[src/rtl/neuromorphic_x1_pkg.sv]
// Shared types and constants for the Neuromorphic_X1 Wishbone initiator.
package neuromorphic_x1_pkg;

  typedef enum logic [1:0] {
    IDLE,
    REQ,
    RESP
  } state_t;

  localparam logic [3:0]  WB_SEL_FULL = 4'hF;
  localparam int          WB_ADR_W    = 32;
  localparam int          WB_DAT_W    = 32;
  localparam logic [31:0] RSP_ERR_DAT = 32'h0;
  localparam int          CNT_W       = 16;

endpackage

[src/rtl/neuromorphic_x1_wb_timer.sv]
// Loadable up/down counter with a terminal-count compare.
// Serves as the ack timeout timer and as the post-response idle gap.
module neuromorphic_x1_wb_timer
  import neuromorphic_x1_pkg::*;
#(
  parameter int W = CNT_W
) (
  input  logic         clk,
  input  logic         rst,
  input  logic         load,
  input  logic [W-1:0] load_val,
  input  logic         inc,
  input  logic         dec,
  input  logic [W-1:0] tc_val,
  output logic         tc
);

  logic [W-1:0] count;

  always_ff @(posedge clk) begin
    if (rst) begin
      count <= '0;
    end else if (load) begin
      count <= load_val;
    end else if (inc) begin
      count <= count + 1'b1;
    end else if (dec) begin
      count <= count - 1'b1;
    end
  end

  assign tc = (count == tc_val);

endmodule

[src/rtl/neuromorphic_x1_wb_master.sv]
// Wishbone classic single-transfer initiator for the Neuromorphic_X1 crossbar.
// One command in flight; ack timeout reported as an error response.
module neuromorphic_x1_wb_master
  import neuromorphic_x1_pkg::*;
#(
  parameter int TIMEOUT_CYCLES = 1023,
  parameter int IDLE_GAP       = 2,
  parameter int ERR_CNT_W      = 8
) (
  input  logic                 wb_clk_i,
  input  logic                 wb_rst_i,
  input  logic                 cmd_valid,
  output logic                 cmd_ready,
  input  logic                 cmd_we,
  input  logic [WB_ADR_W-1:0]  cmd_adr,
  input  logic [WB_DAT_W-1:0]  cmd_dat,
  output logic                 rsp_valid,
  input  logic                 rsp_ready,
  output logic                 rsp_we,
  output logic [WB_DAT_W-1:0]  rsp_dat,
  output logic                 rsp_err,
  output logic                 wbm_cyc_o,
  output logic                 wbm_stb_o,
  output logic                 wbm_we_o,
  output logic [3:0]           wbm_sel_o,
  output logic [WB_ADR_W-1:0]  wbm_adr_o,
  output logic [WB_DAT_W-1:0]  wbm_dat_o,
  input  logic [WB_DAT_W-1:0]  wbm_dat_i,
  input  logic                 wbm_ack_i,
  output logic                 busy,
  output logic [ERR_CNT_W-1:0] err_cnt
);

  localparam logic [CNT_W-1:0] TO_LAST = CNT_W'(TIMEOUT_CYCLES - 1);
  localparam logic [CNT_W-1:0] GAP_LD  = CNT_W'(IDLE_GAP);

  state_t                state, state_n;
  logic                  cyc_n, we_n;
  logic [WB_ADR_W-1:0]   adr_n;
  logic [WB_DAT_W-1:0]   dat_n;
  logic                  rv_n, rwe_n, rerr_n;
  logic [WB_DAT_W-1:0]   rdat_n;
  logic [ERR_CNT_W-1:0]  ecnt_n;
  logic                  tmr_clr, tmr_inc, tmr_last;
  logic                  gap_ld, gap_dec, gap_zero;

  assign cmd_ready = (state == IDLE) && gap_zero;
  assign busy      = (state != IDLE);
  assign wbm_sel_o = WB_SEL_FULL;
  assign wbm_stb_o = wbm_cyc_o;

  always_comb begin
    state_n = state;
    cyc_n   = wbm_cyc_o;
    we_n    = wbm_we_o;
    adr_n   = wbm_adr_o;
    dat_n   = wbm_dat_o;
    rv_n    = rsp_valid;
    rwe_n   = rsp_we;
    rerr_n  = rsp_err;
    rdat_n  = rsp_dat;
    ecnt_n  = err_cnt;
    tmr_clr = 1'b0;
    tmr_inc = 1'b0;
    gap_ld  = 1'b0;
    gap_dec = 1'b0;
    unique case (state)
      IDLE: begin
        gap_dec = !gap_zero;
        if (cmd_valid && gap_zero) begin
          we_n    = cmd_we;
          adr_n   = cmd_adr;
          dat_n   = cmd_dat;
          cyc_n   = 1'b1;
          tmr_clr = 1'b1;
          state_n = REQ;
        end
      end
      REQ: begin
        // ack on the terminal timeout cycle still completes normally
        if (wbm_ack_i) begin
          cyc_n   = 1'b0;
          rv_n    = 1'b1;
          rwe_n   = wbm_we_o;
          rerr_n  = 1'b0;
          rdat_n  = wbm_we_o ? '0 : wbm_dat_i;
          state_n = RESP;
        end else if (tmr_last) begin
          cyc_n   = 1'b0;
          rv_n    = 1'b1;
          rwe_n   = wbm_we_o;
          rerr_n  = 1'b1;
          rdat_n  = RSP_ERR_DAT;
          ecnt_n  = (&err_cnt) ? err_cnt
                               : err_cnt + ERR_CNT_W'(1);
          state_n = RESP;
        end else begin
          tmr_inc = 1'b1;
        end
      end
      RESP: begin
        if (rsp_ready) begin
          rv_n    = 1'b0;
          gap_ld  = 1'b1;
          state_n = IDLE;
        end
      end
      default: state_n = IDLE;
    endcase
  end

  always_ff @(posedge wb_clk_i) begin
    if (wb_rst_i) begin
      state     <= IDLE;
      wbm_cyc_o <= 1'b0;
      wbm_we_o  <= 1'b0;
      wbm_adr_o <= '0;
      wbm_dat_o <= '0;
      rsp_valid <= 1'b0;
      rsp_we    <= 1'b0;
      rsp_err   <= 1'b0;
      rsp_dat   <= '0;
      err_cnt   <= '0;
    end else begin
      state     <= state_n;
      wbm_cyc_o <= cyc_n;
      wbm_we_o  <= we_n;
      wbm_adr_o <= adr_n;
      wbm_dat_o <= dat_n;
      rsp_valid <= rv_n;
      rsp_we    <= rwe_n;
      rsp_err   <= rerr_n;
      rsp_dat   <= rdat_n;
      err_cnt   <= ecnt_n;
    end
  end

  neuromorphic_x1_wb_timer #(.W(CNT_W)) u_tmr (
    .clk      (wb_clk_i),
    .rst      (wb_rst_i),
    .load     (tmr_clr),
    .load_val ('0),
    .inc      (tmr_inc),
    .dec      (1'b0),
    .tc_val   (TO_LAST),
    .tc       (tmr_last)
  );

  neuromorphic_x1_wb_timer #(.W(CNT_W)) u_gap (
    .clk      (wb_clk_i),
    .rst      (wb_rst_i),
    .load     (gap_ld),
    .load_val (GAP_LD),
    .inc      (1'b0),
    .dec      (gap_dec),
    .tc_val   ('0),
    .tc       (gap_zero)
  );

endmodule

[config.mk]
export PLATFORM = asap7
export DESIGN_NAME = neuromorphic_x1_wb_master
export DESIGN_NICKNAME = d
export VERILOG_FILES = /design/src/rtl/neuromorphic_x1_pkg.sv /design/src/rtl/neuromorphic_x1_wb_timer.sv /design/src/rtl/neuromorphic_x1_wb_master.sv
export SDC_FILE = /design/constraint.sdc
export NUM_CORES = 1
export LEC_CHECK = 0
export CORE_AREA = 2 2 23.6 23.8
export CORNER = WC
export DETAILED_ROUTE_END_ITERATION = 6
export DIE_AREA = 0 0 25.6 25.8
export DONT_BUFFER_PORTS = 1
export SYNTH_ARGS = -nofsm -noshare
export SYNTH_HDL_FRONTEND = slang
export SYNTH_HIERARCHICAL = 1
export SYNTH_MINIMUM_KEEP_SIZE = 0
export SYNTH_SLANG_ARGS = --single-unit
[constraint.sdc]
# times in ps, capacitances in fF
create_clock -name wb_clk_i -period 1270 [get_ports wb_clk_i]
set_input_delay 127 -clock wb_clk_i [delete_from_list [all_inputs] [get_ports wb_clk_i]]
set_output_delay 127 -clock wb_clk_i [all_outputs]
set_load 1 [all_outputs]
# Word-level counts from Yosys, hierarchy flattened

Cells that the tools add are included.

Register bits after elaboration: 143
Bits in latches: 0
RAM bits: 0
Word-level logic and storage cells: 72
Bits of input ports: 102
Memories kept: 0
Memory bits (read-only): 0

Order comparisons: 0
$add $sub $neg: 3
Eq/ne operators: 6
Multiply operators: 0
Multiplexer cells: 29
Reductions and logical operators: 19
Bitwise gates (word level): 2
Divide/modulo/power cells: 0
Shift-type cells: 0

Operators by type and width:

| cell                                                  | number |
|---|---|
| two-way mux 32 bit                                    | 3 |
| two-way mux 1 bit                                     | 17 |
| adder 16 x 1 -> 16 bit, second input constant         | 1 |
| equality test 16 x 10 -> 1 bit, second input constant | 1 |
| logical NOT 16 bit                                    | 1 |
| subtractor 16 x 1 -> 16 bit, second input constant    | 1 |
| two-way mux 2 bit                                     | 6 |
| nonzero test 2 bit                                    | 5 |
| AND reduction 3 bit                                   | 3 |
| adder 8 x 1 -> 8 bit, second input constant           | 1 |
| AND reduction 8 bit                                   | 1 |
| case mux 2 bit (3 select lines)                       | 1 |
| case mux 1 bit (2 select lines)                       | 2 |
| AND reduction 2 bit                                   | 2 |
| AND reduction 4 bit                                   | 1 |
| OR reduction 2 bit                                    | 2 |
| inequality test 3 bit, second input constant          | 1 |
| equality test 2 x 1 -> 1 bit, second input constant   | 1 |
| equality test 2 bit, second input constant            | 1 |
| logical AND 1 bit                                     | 2 |
| logical NOT 2 bit                                     | 1 |
| inequality test 2 x 1 -> 1 bit, second input constant | 1 |
| inequality test 2 bit, second input constant          | 1 |
| inverter 1 bit                                        | 2 |
| logical NOT 1 bit                                     | 1 |

# Logic depth before layout (Yosys ltp)

Gate-level depths: netlist of the first run.

Depth in word-level cells: 5
Depth in mapped cells: 14
Gate-level depth less buffers: 12

# Modules after synthesis

Netlist of the first run, hierarchy kept.

Modules (own cells, without submodules):

| module                            | cells an instance | area each (um2) | times used |
|---|---|---|---|
| neuromorphic_x1_wb_master         | 623               | 73.600          | 1 |
| neuromorphic_x1_wb_timer at u_gap | 225               | 27.687          | 1 |
| neuromorphic_x1_wb_timer at u_tmr | 233               | 27.556          | 1 |

# Worst setup path after synthesis of the first run

Ideal clock, no wire load.

Path type: register to register
Start: reg u_tmr.count[3]
End: reg u_tmr.count[10]
Clock period less this slack: 765.9 ps
Path buffers: 2
Setup slack: 504.1 ps
Stages on the path, launching flop included: 15
Data arrival time: 757.4 ps
Library setup time: 8.5 ps
Path through: DFFHQNx1 > BUFx2 > XOR2x2 > AND4x1 > AND4x1 > NOR2x1 > AND3x1 > FAx1 > INVx1 > OR4x2 > OR4x1 > OA21x2 > XNOR2x1 > OA211x2 > BUFx2

Word-level cells in the longest chain between the ends: 4
Elaborated cells on any way between the ends: 5
Classes of those cells: add/sub: 1; eq/ne: 1; mux: 3

RTL lines:

| item                           | RTL line                        | text |
|---|---|---|
| start, declared                | neuromorphic_x1_wb_timer.sv:18  | `logic [W-1:0] count;` |
| start signal, assigned         | neuromorphic_x1_wb_timer.sv:24  | `count <= load_val;` |
| start signal, assigned         | neuromorphic_x1_wb_timer.sv:26  | `count <= count + 1'b1;` |
| start signal, assigned         | neuromorphic_x1_wb_timer.sv:28  | `count <= count - 1'b1;` |
| equality test 16 x 10 -> 1 bit | neuromorphic_x1_wb_timer.sv:32  | `assign tc = (count == tc_val);` |
| net tmr_last                   | neuromorphic_x1_wb_master.sv:44 | `logic tmr_clr, tmr_inc, tmr_last;` |
| two-way mux 1 bit              | neuromorphic_x1_wb_master.sv:88 | `end else if (tmr_last) begin` |
| two-way mux 1 bit              | neuromorphic_x1_wb_master.sv:81 | `if (wbm_ack_i) begin` |
| two-way mux 1 bit              | neuromorphic_x1_wb_master.sv:67 | `unique case (state)` |
| net tmr_inc                    | neuromorphic_x1_wb_master.sv:44 |  |

The timed path passes the listed nets, and every way through them passes these cells.
A chain may end at the register's enable or synchronous reset.

# Final worst setup path of the first run

Start: reg u_gap.count[5]
End: reg u_tmr.count[15]

Word-level cells in the longest chain between the ends: 5

RTL lines:

| item                         | RTL line                        | text |
|---|---|---|
| start, declared              | neuromorphic_x1_wb_timer.sv:18  |  |
| start signal, assigned       | neuromorphic_x1_wb_timer.sv:24  |  |
| start signal, assigned       | neuromorphic_x1_wb_timer.sv:26  |  |
| start signal, assigned       | neuromorphic_x1_wb_timer.sv:28  |  |
| logical NOT 16 bit           | neuromorphic_x1_wb_timer.sv:32  |  |
| net gap_zero                 | neuromorphic_x1_wb_master.sv:45 | `logic gap_ld, gap_dec, gap_zero;` |
| logical AND 1 bit            | neuromorphic_x1_wb_master.sv:70 | `if (cmd_valid && gap_zero) begin` |
| two-way mux 1 bit            | neuromorphic_x1_wb_master.sv:70 |  |
| two-way mux 1 bit            | neuromorphic_x1_wb_master.sv:67 |  |
| net tmr_clr                  | neuromorphic_x1_wb_master.sv:44 |  |
| OR reduction 2 bit (no line) | -                               |  |

The timed path passes the listed nets, and every way through them passes these cells.

==> flow_metrics.py, run 1 <==
metrics = {
    "critical_path": {
        "startpoint": "u_gap/count[5]",
        "critical_path.startpoint_type": "flop",
        "worst_path_largest_cell_delay_ps": 156,
        "crit-reg2reg-launch": "u_gap/count[5]",
        "critical_path_class": "flop to flop",
        "crit_chain": "XOR2x2 -> AND4x1 -> AND4x1 -> AND3x4 -> NAND2x1 -> INVx1 -> BUFx2 -> INVx1 -> OA211x2 -> OA211x2 -> AO21x1 -> OA21x2",
        "required_ps": 1374,
        "slowest_stage": "DFFHQNx1",
        "crit_fanout": 67,
        "endpoint_kind": "flop",
        "arrival_ps": 1187,
    },
    "floorplanning": {
        "fp.coreArea_um2": 465,
        "die_w_um": 25.6,
        "fp.dieH_um": 25.8,
        "dieArea_um2": 660,
        "ioPinCount": 218,
        "row_count": 80,
        "initial_core_util_pct": 27.7,
    },
    "cts": {
        "cts.clk_slew.worst_paths_ps": 19,
        "clock_sinks": 143,
        "cts_buffer_depth": 2,
        "cts-resized-gates": 0,
        "cts.hold.buffers_added": 0,
        "cts_tree": "done",
        "cts_setup_buffers": 0,
        "root_buffer": "BUFx8",
        "worst_skew_pair.late_latency_ps": 116,
        "cts_buffers": 17,
        "htreeDepth": 4,
    },
    "grt": {
        "grt_pass1_vias": 7706,
        "grtUsageTotal_pct": 5.40,
        "grt_pass1_wl_um": 4490,
        "grt_overflow": 0,
        "grt_start_max_net_pins": 68,
    },
    "pwr": {
        "p_int_uw": 253,
        "switching_share_pct": 27.3,
        "p_clk_share_pct": 39.3,
        "combPwrFrac_pct": 23.2,
        "power.switching_uw": 95.4,
        "leakagePower_nw": 1650,
        "seq_power_share_pct": 37.5,
        "cellPowerDensity_nw_per_um2": 2660,
        "ir_drop_v": 0.00130,
    },
    "yosys": {
        "syn_area_um2": 129,
        "synth-main-ff-cell": "DFFHQNx1",
        "yosys.area.top_type_share_pct": 32.4,
        "synthTopCellsByArea": "DFFHQNx1 32%, BUFx2 8.7%, OA211x2 7.7%, AO21x1 6.2%, OA21x2 5.3%",
        "synth_warnings": 34,
        "ys_ff_latch": 143,
        "yosysSeqAreaShare_pct": 32.4,
        "avgSynthCellArea_um2": 0.119,
        "synth_cell_types": 47,
        "netlist_instances": 1081,
        "async_reset_ff_share_pct": 0,
        "synth_area_leader_cell": "DFFHQNx1",
    },
    "routing": {
        "first_pass_iters": 4,
        "vias": 8618,
        "avgRoutedWirePerCell_um": 2.61,
        "viasPerCell": 7.32,
        "drt-initial-drc-count": 253,
        "ant_nets": 0,
        "wl_um": 3070,
        "drc": 0,
    },
    "timing": {
        "worst_slew_pin_slew_ps": 262,
        "fin_crit_sh_pct": 85.2,
        "fmax_ghz": 0.924,
        "setup-tns-final_ps": 0,
        "finalClockSkew_ps": 10.6,
        "whs_ps": 10.9,
        "fin_crit_ps": 1083,
        "relSlewSlack_pct": 18.2,
        "rsz0062_at_grt": "no",
        "finalHoldViolCount": 0,
        "slew_viol_final": 0,
        "setup_violations": 0,
    },
    "layout": {
        "area_growth_pct": 1.86,
        "layout_commonest_cell": "DFFHQNx1",
        "diodes": 0,
        "fin_nets": 1108,
        "layout_common_cells": "143 x DFFHQNx1, 138 x INVx1, 92 x AO21x1",
        "drive_gt1_share_pct": 31.5,
    },
    "status": {
        "status": "complete, no violations",
    },
    "job": {
        "cap_violations": 0,
    },
    "worst_hold_path": {
        "hp-class": "input pin to flop",
        "hold_start": "wb_rst_i",
    },
    "placed_design": {
        "hpwl_um": 2240,
        "port_buffers": 0,
        "routabilityCongestion": 0.538,
    },
}
[metrics by stage]
stage | util, % | std cells | instance area, µm² | total power [mW] | worst slack [ps]
finish | 28.2 | 1177 | 131 | 0.350 | 187
global route | 28.2 | 1177 | 131 | 0.361 | 153
CTS | 28.2 | 1177 | 131 | 0.352 | 214
detailed placement | 26.6 | 1145 | 124 | 0.215 | 223
global placement | 26.6 | 1145 | 124 | 0.215 | 225
floorplan | - | 1153 | 132 | 0.216 | 504
[sequential cells by signal, indices dropped and copies added, names as in the netlist]
register     flops
err_cnt          8
rsp_dat         32
rsp_err          1
rsp_valid        1
rsp_we           1
state            2
u_gap/count     16
u_tmr/count     16
wbm_adr_o       32
wbm_cyc_o        1
wbm_dat_o       32
wbm_we_o         1
[synth_stat cells, drive strengths merged (22+ instances only)]
cell	instances
XOR2	39
NAND2	35
BUF	174
OR3	29
DFFHQN	143
XNOR2	27
AO21	92
AND4	29
AND3	56
OR4	22
AND2	39
OA21	67
INV	140
OA211	85
[metal layers]
layer	vias up	track usage, %	routed length (µm)
M2	4600	12.0	1170
M1	3348	-	-
M5	4	2.69	221
M4	153	2.71	370
M7	-	0	0
M6	2	0	0
M3	511	9.36	1310
[cell families (layout without fill, tap and decap cells)]
group | after synthesis | in the layout | share of synthesized area [%]
AND/OR/NAND/NOR | 266 | 266 | 19.8
XOR/XNOR | 66 | 66 | 8.28
flip-flops | 143 | 143 | 32.4
adder cells (fa/ha/maj) | 2 | 2 | 0.317
other | 2 | 74 | 0.0679
AO/OA/AOI/OAI | 288 | 288 | 24.1
buffers and inverters | 314 | 178 | 15.2
[area by class of cell]
cell class,count,area (µm²)
Clock buffer,23,6.46
Tap cell,160,4.67
Fill cell,1976,334
Sequential cell,143,41.7
Timing Repair Buffer,6,0.437
Multi-Input combinational cell,622,67.5
Inverter,140,6.17
Clock inverter,9,1.04
Tie cell,74,3.24
[path summary, 6_finish.rpt]
path,endpoint,slack [ps],depth (start not counted)
max,u_tmr/count[15],187,12
min,rsp_valid,11,1
max reg2reg,u_tmr/count[15],187,12
min reg2reg,err_cnt[3],86,1
[critical path: cells and delay by family, from the launching register on]
family | cells | cell delay (ps)
compound gates | 4 | 235
flops | 1 | 156
simple gates | 4 | 334
xor+xnor | 1 | 60
buf+inv | 3 | 236
[power groups by stage]
stage | sequential (mW) | clock, mW | combinational (mW)
finish | 0.131 | 0.137 | 0.0812
global route | 0.132 | 0.144 | 0.0849
CTS | 0.131 | 0.140 | 0.0810
detailed placement | 0.134 | 0 | 0.0807
global placement | 0.134 | 0 | 0.0807
floorplan | 0.124 | 0 | 0.0925
(Power assumes the default switching activity.)
==> run 2, diff against run 1 <==
--- a/config.mk
+++ b/config.mk
@@ -5,11 +5,13 @@
 export SDC_FILE = /design/constraint.sdc
 export NUM_CORES = 1
 export LEC_CHECK = 0
-export CORE_AREA = 2 2 23.6 23.8
+export ABC_AREA = 1
+export BUFFER_PORTS_ARGS = -buffer_cell BUFx2_ASAP7_75t_R
+export CORE_AREA = 2 2 23.5 23.7
 export CORNER = WC
 export DETAILED_ROUTE_END_ITERATION = 6
-export DIE_AREA = 0 0 25.6 25.8
-export DONT_BUFFER_PORTS = 1
+export DIE_AREA = 0 0 25.5 25.7
+export PLACE_DENSITY_LB_ADDON = 0.15
 export SYNTH_ARGS = -nofsm -noshare
 export SYNTH_HDL_FRONTEND = slang
 export SYNTH_HIERARCHICAL = 1
==> flow_metrics.py, run 2 <==
metrics = {
    "placed_design": {
        "dp.cells": 1444,
        "hpwl_um": 2650,
        "place_ws_ps": 417,
        "routabilityCongestion": 0.566,
        "postPlaceCellArea_um2": 146,
        "port_buffers": 213,
    },
    "floorplanning": {
        "fp.dieH_um": 25.7,
        "row_count": 79,
        "ioPinCount": 218,
        "dieArea_um2": 655,
        "fp.coreArea_um2": 457,
        "die_w_um": 25.5,
        "initial_core_util_pct": 28.0,
    },
    "layout": {
        "fin_nets": 1409,
        "layout_common_cells": "229 x INVx1, 217 x BUFx2, 216 x OA21x2",
        "diodes": 0,
        "area_growth_pct": 20.6,
        "layout_commonest_cell": "INVx1",
        "fillers": 2292,
        "top_regs": "rsp_dat: 32 flops, wbm_adr_o: 32 flops, wbm_dat_o: 32 flops",
        "final_area_um2": 154,
        "drive_gt1_share_pct": 43.0,
        "fin_cells": 1475,
    },
    "yosys": {
        "synth-main-ff-cell": "DFFHQNx1",
        "synth_comb_area_leader": "compound AO/OA/AOI/OAI gates",
        "synthSimpleGateAreaFrac_pct": 11.7,
        "yosysSeqAreaShare_pct": 32.6,
        "synth_most_common_cell": "INVx1",
        "synth_fa_ha_area_share_pct": 0.319,
        "ys_ff_latch": 143,
        "synthTopCellsByArea": "DFFHQNx1 33%, OA21x2 17%, INVx1 7.9%, AOI21x1 5.8%, AOI211x1 4.7%",
        "synth_cell_types": 36,
        "synth_warnings": 34,
        "synth_area_leader_cell": "DFFHQNx1",
        "yosys.area.top_type_share_pct": 32.6,
        "synth_compound_area_share_pct": 35.7,
        "synth_xor_area_share_pct": 7.07,
        "async_reset_ff_share_pct": 0,
        "avgSynthCellArea_um2": 0.122,
        "syn_area_um2": 128,
        "netlist_instances": 1047,
        "synth_common_cells": "230 x INVx1, 216 x OA21x2, 143 x DFFHQNx1",
    },
    "critical_path": {
        "crit_chain": "INVx1 -> AOI22x1 -> AND4x1 -> AND4x1 -> NAND2x1 -> NOR2x2 -> INVx1 -> AND3x1 -> INVx1 -> OAI21x1 -> AO21x1 -> AOI21x1",
        "worst_path_largest_cell_delay_ps": 130,
        "crit_fanout": 24,
        "r2r-end": "u_tmr/count[6]",
        "critical_path_class": "flop to flop",
        "required_ps": 1355,
        "r2r_setup_slack_ps": 415,
        "critical_path.startpoint_type": "flop",
        "slowest_stage": "AND3x1",
        "crit_path_frequent_cell": "INVx1",
        "crit-reg2reg-launch": "u_gap/count[2]",
        "reg2regPathDepth": 12,
        "endpoint_kind": "flop",
        "arrival_ps": 940,
    },
    "timing": {
        "slew_viol_final": 0,
        "setup_violations": 0,
        "fin_crit_sh_pct": 67.3,
        "fmax_ghz": 1.17,
        "setup-tns-final_ps": 0,
        "relSlewSlack_pct": 5.18,
        "fin_crit_ps": 855,
        "layout_setup_ws_ps": 415,
        "finalClockSkew_ps": 11.3,
        "finalHoldViolCount": 0,
        "worst_slew_pin_slew_ps": 303,
        "rsz0062_at_grt": "no",
    },
    "routing": {
        "m3_length_um": 1610,
        "avgRoutedWirePerCell_um": 2.34,
        "drt-initial-drc-count": 123,
        "drc": 0,
        "wl_m4_um": 237,
        "drt-m2-wl_um": 1260,
        "viasPerCell": 6.29,
        "first_pass_iters": 4,
        "vias": 9282,
        "ant_nets": 0,
        "wl_um": 3450,
    },
    "cts": {
        "cts_buffer_depth": 2,
        "cts_buffers": 17,
        "cts.hold.buffers_added": 0,
        "cts_setup_buffers": 0,
        "cts_tree": "done",
        "root_buffer": "BUFx8",
        "cts.clk_slew.worst_paths_ps": 20,
        "cts-resized-gates": 0,
        "worst_skew_pair.late_latency_ps": 119,
        "clock_sinks": 143,
        "htreeDepth": 4,
    },
    "status": {
        "status": "complete, no violations",
    },
    "grt": {
        "grt_pass1_wl_um": 5120,
        "grt_start_max_net_pins": 66,
        "grtUsageTotal_pct": 6.43,
        "grt_overflow": 0,
        "grt_pass1_vias": 8768,
    },
    "worst_hold_path": {
        "min_to": "wbm_dat_o[3]",
        "min_delay_path_depth": 2,
        "hold_start": "cmd_dat[3]",
        "hp-class": "input pin to flop",
    },
    "pwr": {
        "total_power_uw": 412,
        "ir_drop_v": 0.00113,
        "cellPowerDensity_nw_per_um2": 2670,
        "leakagePower_nw": 2090,
    },
    "job": {
        "cap_violations": 0,
    },
}
==> run 2: cell count changes in the layout (fill, tap and decap cells not counted), sizes merged, moves of 26 or more <==
cell | previous run | this run
AOI21 | 7 | 64
INV | 148 | 243
OA21 | 67 | 216
OA211 | 85 | 0
AO21 | 92 | 15
AND3 | 56 | 8
AOI211 | 4 | 34
BUF | 29 | 243
OAI21 | 10 | 36
==> run 2: where the power goes <==
group	total (mW)	leakage, nW	internal (mW)	switching [mW]
logic	0.139	1550	0.0633	0.0737
clock network	0.149	167	0.0972	0.0520
registers	0.124	368	0.117	0.00705
total	0.412	2090	0.277	0.133
==> run 2: kinds of logic (layout without fill, tap and decap cells) <==
family | count (synthesis) | in the layout
buf+inv | 293 | 486
other cells | 2 | 79
simple gates | 153 | 153
compound gates | 398 | 398
flops | 143 | 143
fa+ha+maj | 2 | 2
xor+xnor | 56 | 56
==> run 2: worst max path at each step <==
stage | slack [ps] | from | depth (start not counted) | to
3_5_place_dp | 417 | u_gap/count[2] | 12 | u_tmr/count[12]
6_report | 415 | u_gap/count[2] | 12 | u_tmr/count[6]
3_3_place_gp | 424 | u_gap/count[2] | 12 | u_tmr/count[11]
2_1_floorplan | 624 | u_tmr/count[5] | 16 | u_tmr/count[13]
5_1_grt | 374 | u_gap/count[2] | 12 | u_tmr/count[11]
4_1_cts | 411 | u_gap/count[2] | 12 | u_tmr/count[6]
==> run 2: layout make-up <==
class	count	area (µm²)	area share [%]
Clock inverter	7	0.714	0.463
Clock buffer	24	7.13	4.62
Timing Repair Buffer	219	16.0	10.4
Tie cell	79	3.46	2.24
Sequential cell	143	41.7	27.0
Inverter	236	10.5	6.80
Tap cell	158	4.61	2.99
Multi-Input combinational cell	609	70.0	45.4
==> run 2: per-layer routing <==
layer  vias up  global-route usage (%)  part of all wire [%]
M1        3791                       -                     -
M2        4843                    12.6                    37
M3         420                    12.2                    47
M4         228                    2.80                   6.9
M5           0                    4.20                    10
M6           0                       0                     0
M7           -                       0                     0
==> run 2: worst max-delay path, delay by kind of cell (launching register included) <==
family / cells / cell delay [ps]
flops: 1 / 105
simple gates: 5 / 350
buf+inv: 3 / 246
compound gates: 4 / 118
==> run 2: per-stage QoR <==
step	util, %	hold WS [ps]
global route	33.7	36.5
CTS	33.7	38.8
detailed placement	32.0	80.7
global placement	32.0	78.7
finish	33.7	45.4
floorplan	-	75.6
==> run 3, diff against run 2 <==
==> constraint.sdc (replaced) <==
# times in ps, capacitances in fF
create_clock -name wb_clk_i -period 705 [get_ports wb_clk_i]
set_input_delay 70.5 -clock wb_clk_i [delete_from_list [all_inputs] [get_ports wb_clk_i]]
set_output_delay 70.5 -clock wb_clk_i [all_outputs]
set_load 1 [all_outputs]
==> flow_metrics.py, run 3 (synthesized netlist as in run 2, its figures left out) <==
metrics = {
    "timing": {
        "setup_violations": 0,
        "finalHoldViolCount": 0,
        "slew_viol_final": 0,
        "rsz0062_at_grt": "no",
        "setup-tns-final_ps": 0,
        "whs_ps": 9.41,
        "fmax_ghz": 1.54,
        "fin_crit_sh_pct": 92.1,
        "fin_crit_ps": 649,
        "finalClockSkew_ps": 10.5,
        "relSlewSlack_pct": 24.9,
        "worst_slew_pin_slew_ps": 240,
    },
    "layout": {
        "layout_commonest_cell": "BUFx2",
        "fillers": 2304,
        "drive_gt1_share_pct": 46.3,
        "top_regs": "rsp_dat: 32 flops, wbm_adr_o: 32 flops, wbm_dat_o: 32 flops",
        "area_growth_pct": 25.8,
        "fin_nets": 1489,
        "finish.utilization_pct": 35.2,
        "layout_common_cells": "293 x BUFx2, 229 x INVx1, 216 x OA21x2",
        "diodes": 0,
        "fin_cells": 1556,
    },
    "pwr": {
        "cellPowerDensity_nw_per_um2": 4660,
        "total_power_uw": 750,
        "leakagePower_nw": 2190,
        "ir_drop_v": 0.00232,
    },
    "floorplanning": {
        "ioPinCount": 218,
        "dieArea_um2": 655,
        "row_count": 79,
        "die_w_um": 25.5,
        "fp.dieH_um": 25.7,
        "fp.coreArea_um2": 457,
        "initial_core_util_pct": 28.0,
    },
    "grt": {
        "grt_start_max_net_pins": 66,
        "grt_pass1_vias": 9193,
        "grtUsageTotal_pct": 6.37,
        "grt_pass1_wl_um": 5160,
        "grt_overflow": 0,
    },
    "routing": {
        "vias": 9505,
        "drt-initial-drc-count": 87,
        "drc": 0,
        "first_pass_iters": 3,
        "viasPerCell": 6.11,
        "avgRoutedWirePerCell_um": 2.21,
        "wl_um": 3440,
        "ant_nets": 0,
    },
    "critical_path": {
        "endpoint_kind": "flop",
        "startpoint": "u_tmr/count[4]",
        "r2r_setup_slack_ps": 56,
        "arrival_ps": 751,
        "critical_path.startpoint_type": "flop",
        "critical_path.endpoint": "u_tmr/count[13]",
        "critical_path_class": "flop to flop",
        "required_ps": 806,
        "reg2regPathDepth": 15,
        "crit_fanout": 17,
        "r2r-end": "u_tmr/count[13]",
        "crit-reg2reg-launch": "u_tmr/count[4]",
    },
    "placed_design": {
        "port_buffers": 213,
        "hpwl_um": 2630,
        "dp.cells": 1459,
        "routabilityCongestion": 0.553,
    },
    "cts": {
        "cts.clk_slew.worst_paths_ps": 20,
        "cts_buffers": 17,
        "cts_buffer_depth": 2,
        "htreeDepth": 4,
        "cts_tree": "done",
        "clock_sinks": 143,
        "root_buffer": "BUFx8",
        "cts_setup_buffers": 0,
        "worst_skew_pair.late_latency_ps": 118,
    },
    "worst_hold_path": {
        "hp-class": "input pin to flop",
    },
    "job": {
        "cap_violations": 0,
    },
    "status": {
        "status": "complete, no violations",
    },
}
## run 3: cell type report
| class | instances | area [µm²] | area share (%) |
|---|---|---|---|
| flip-flops and latches | 143 | 41.7 | 25.9 |
| multi-input cells | 609 | 70.1 | 43.6 |
| tie cells | 79 | 3.46 | 2.15 |
| repair buffers | 299 | 22.1 | 13.7 |
| well taps | 158 | 4.61 | 2.86 |
| inverters | 236 | 10.5 | 6.52 |
| clock inverters | 10 | 1.40 | 0.870 |
| clock buffers | 22 | 7.03 | 4.37 |
## run 3: critical path, cell delays in order (launching register included)
cell and delay (ps):
DFFHQNx1 91, XOR2x2 58, AND4x1 50, AND4x1 59, NOR2x1 27, AND2x4 57, XNOR2x2 67, NOR2x1 35
NAND2x1 27, INVx1 20, AND2x4 30, NAND2x1 16, NAND2x1 20, OR2x2 39, NAND2x1 17, AOI21x1 15
## run 3: layer usage
metal / vias up / part of all wire, % / track usage (%) / wire (µm)
M2: 4953 / 37 / 12.2 / 1270
M3: 381 / 49 / 12.7 / 1670
M6: 0 / 0 / 0 / 0
M4: 220 / 5.8 / 2.33 / 198
M7: - / 0 / 0 / 0
M1: 3951 / - / - / -
M5: 0 / 8.8 / 3.95 / 301
## run 3: report_power, final
group	switching, mW	internal (mW)
sequential	0.0119	0.210
clock	0.0968	0.176
combinational	0.133	0.119
## run 3: stage by stage
| stage | cell area (µm²) | setup WS [ps] |
|---|---|---|
| 2_1_floorplan | 131 | 58.6 |
| 3_3_place_gp | 148 | 30.2 |
| 3_5_place_dp | 148 | 25.2 |
| 4_1_cts | 161 | 15.1 |
| 5_1_grt | 161 | 26.9 |
| 6_report | 161 | 55.8 |
## run 3: repair_timing
action | CTS | global route
hold buffers | 65 | 0
resized for setup | 0 | 1
endpoints found under the setup margin | 0 | 4
endpoints found under the hold margin | 65 | 0
## run 3: how the worst min path moves through the flow
stage                          end     startpoint  slack (ps)  cells after the start
finish                 rsp_dat[22]  wbm_dat_i[22]           9                      4
CTS                    rsp_dat[20]  wbm_dat_i[20]           2                      4
global route           rsp_dat[17]  wbm_dat_i[17]           2                      4
detailed placement          rsp_we         rsp_we          79                      1
global placement            rsp_we         rsp_we          78                      1
floorplan           u_tmr/count[4]       wb_rst_i          62                      1
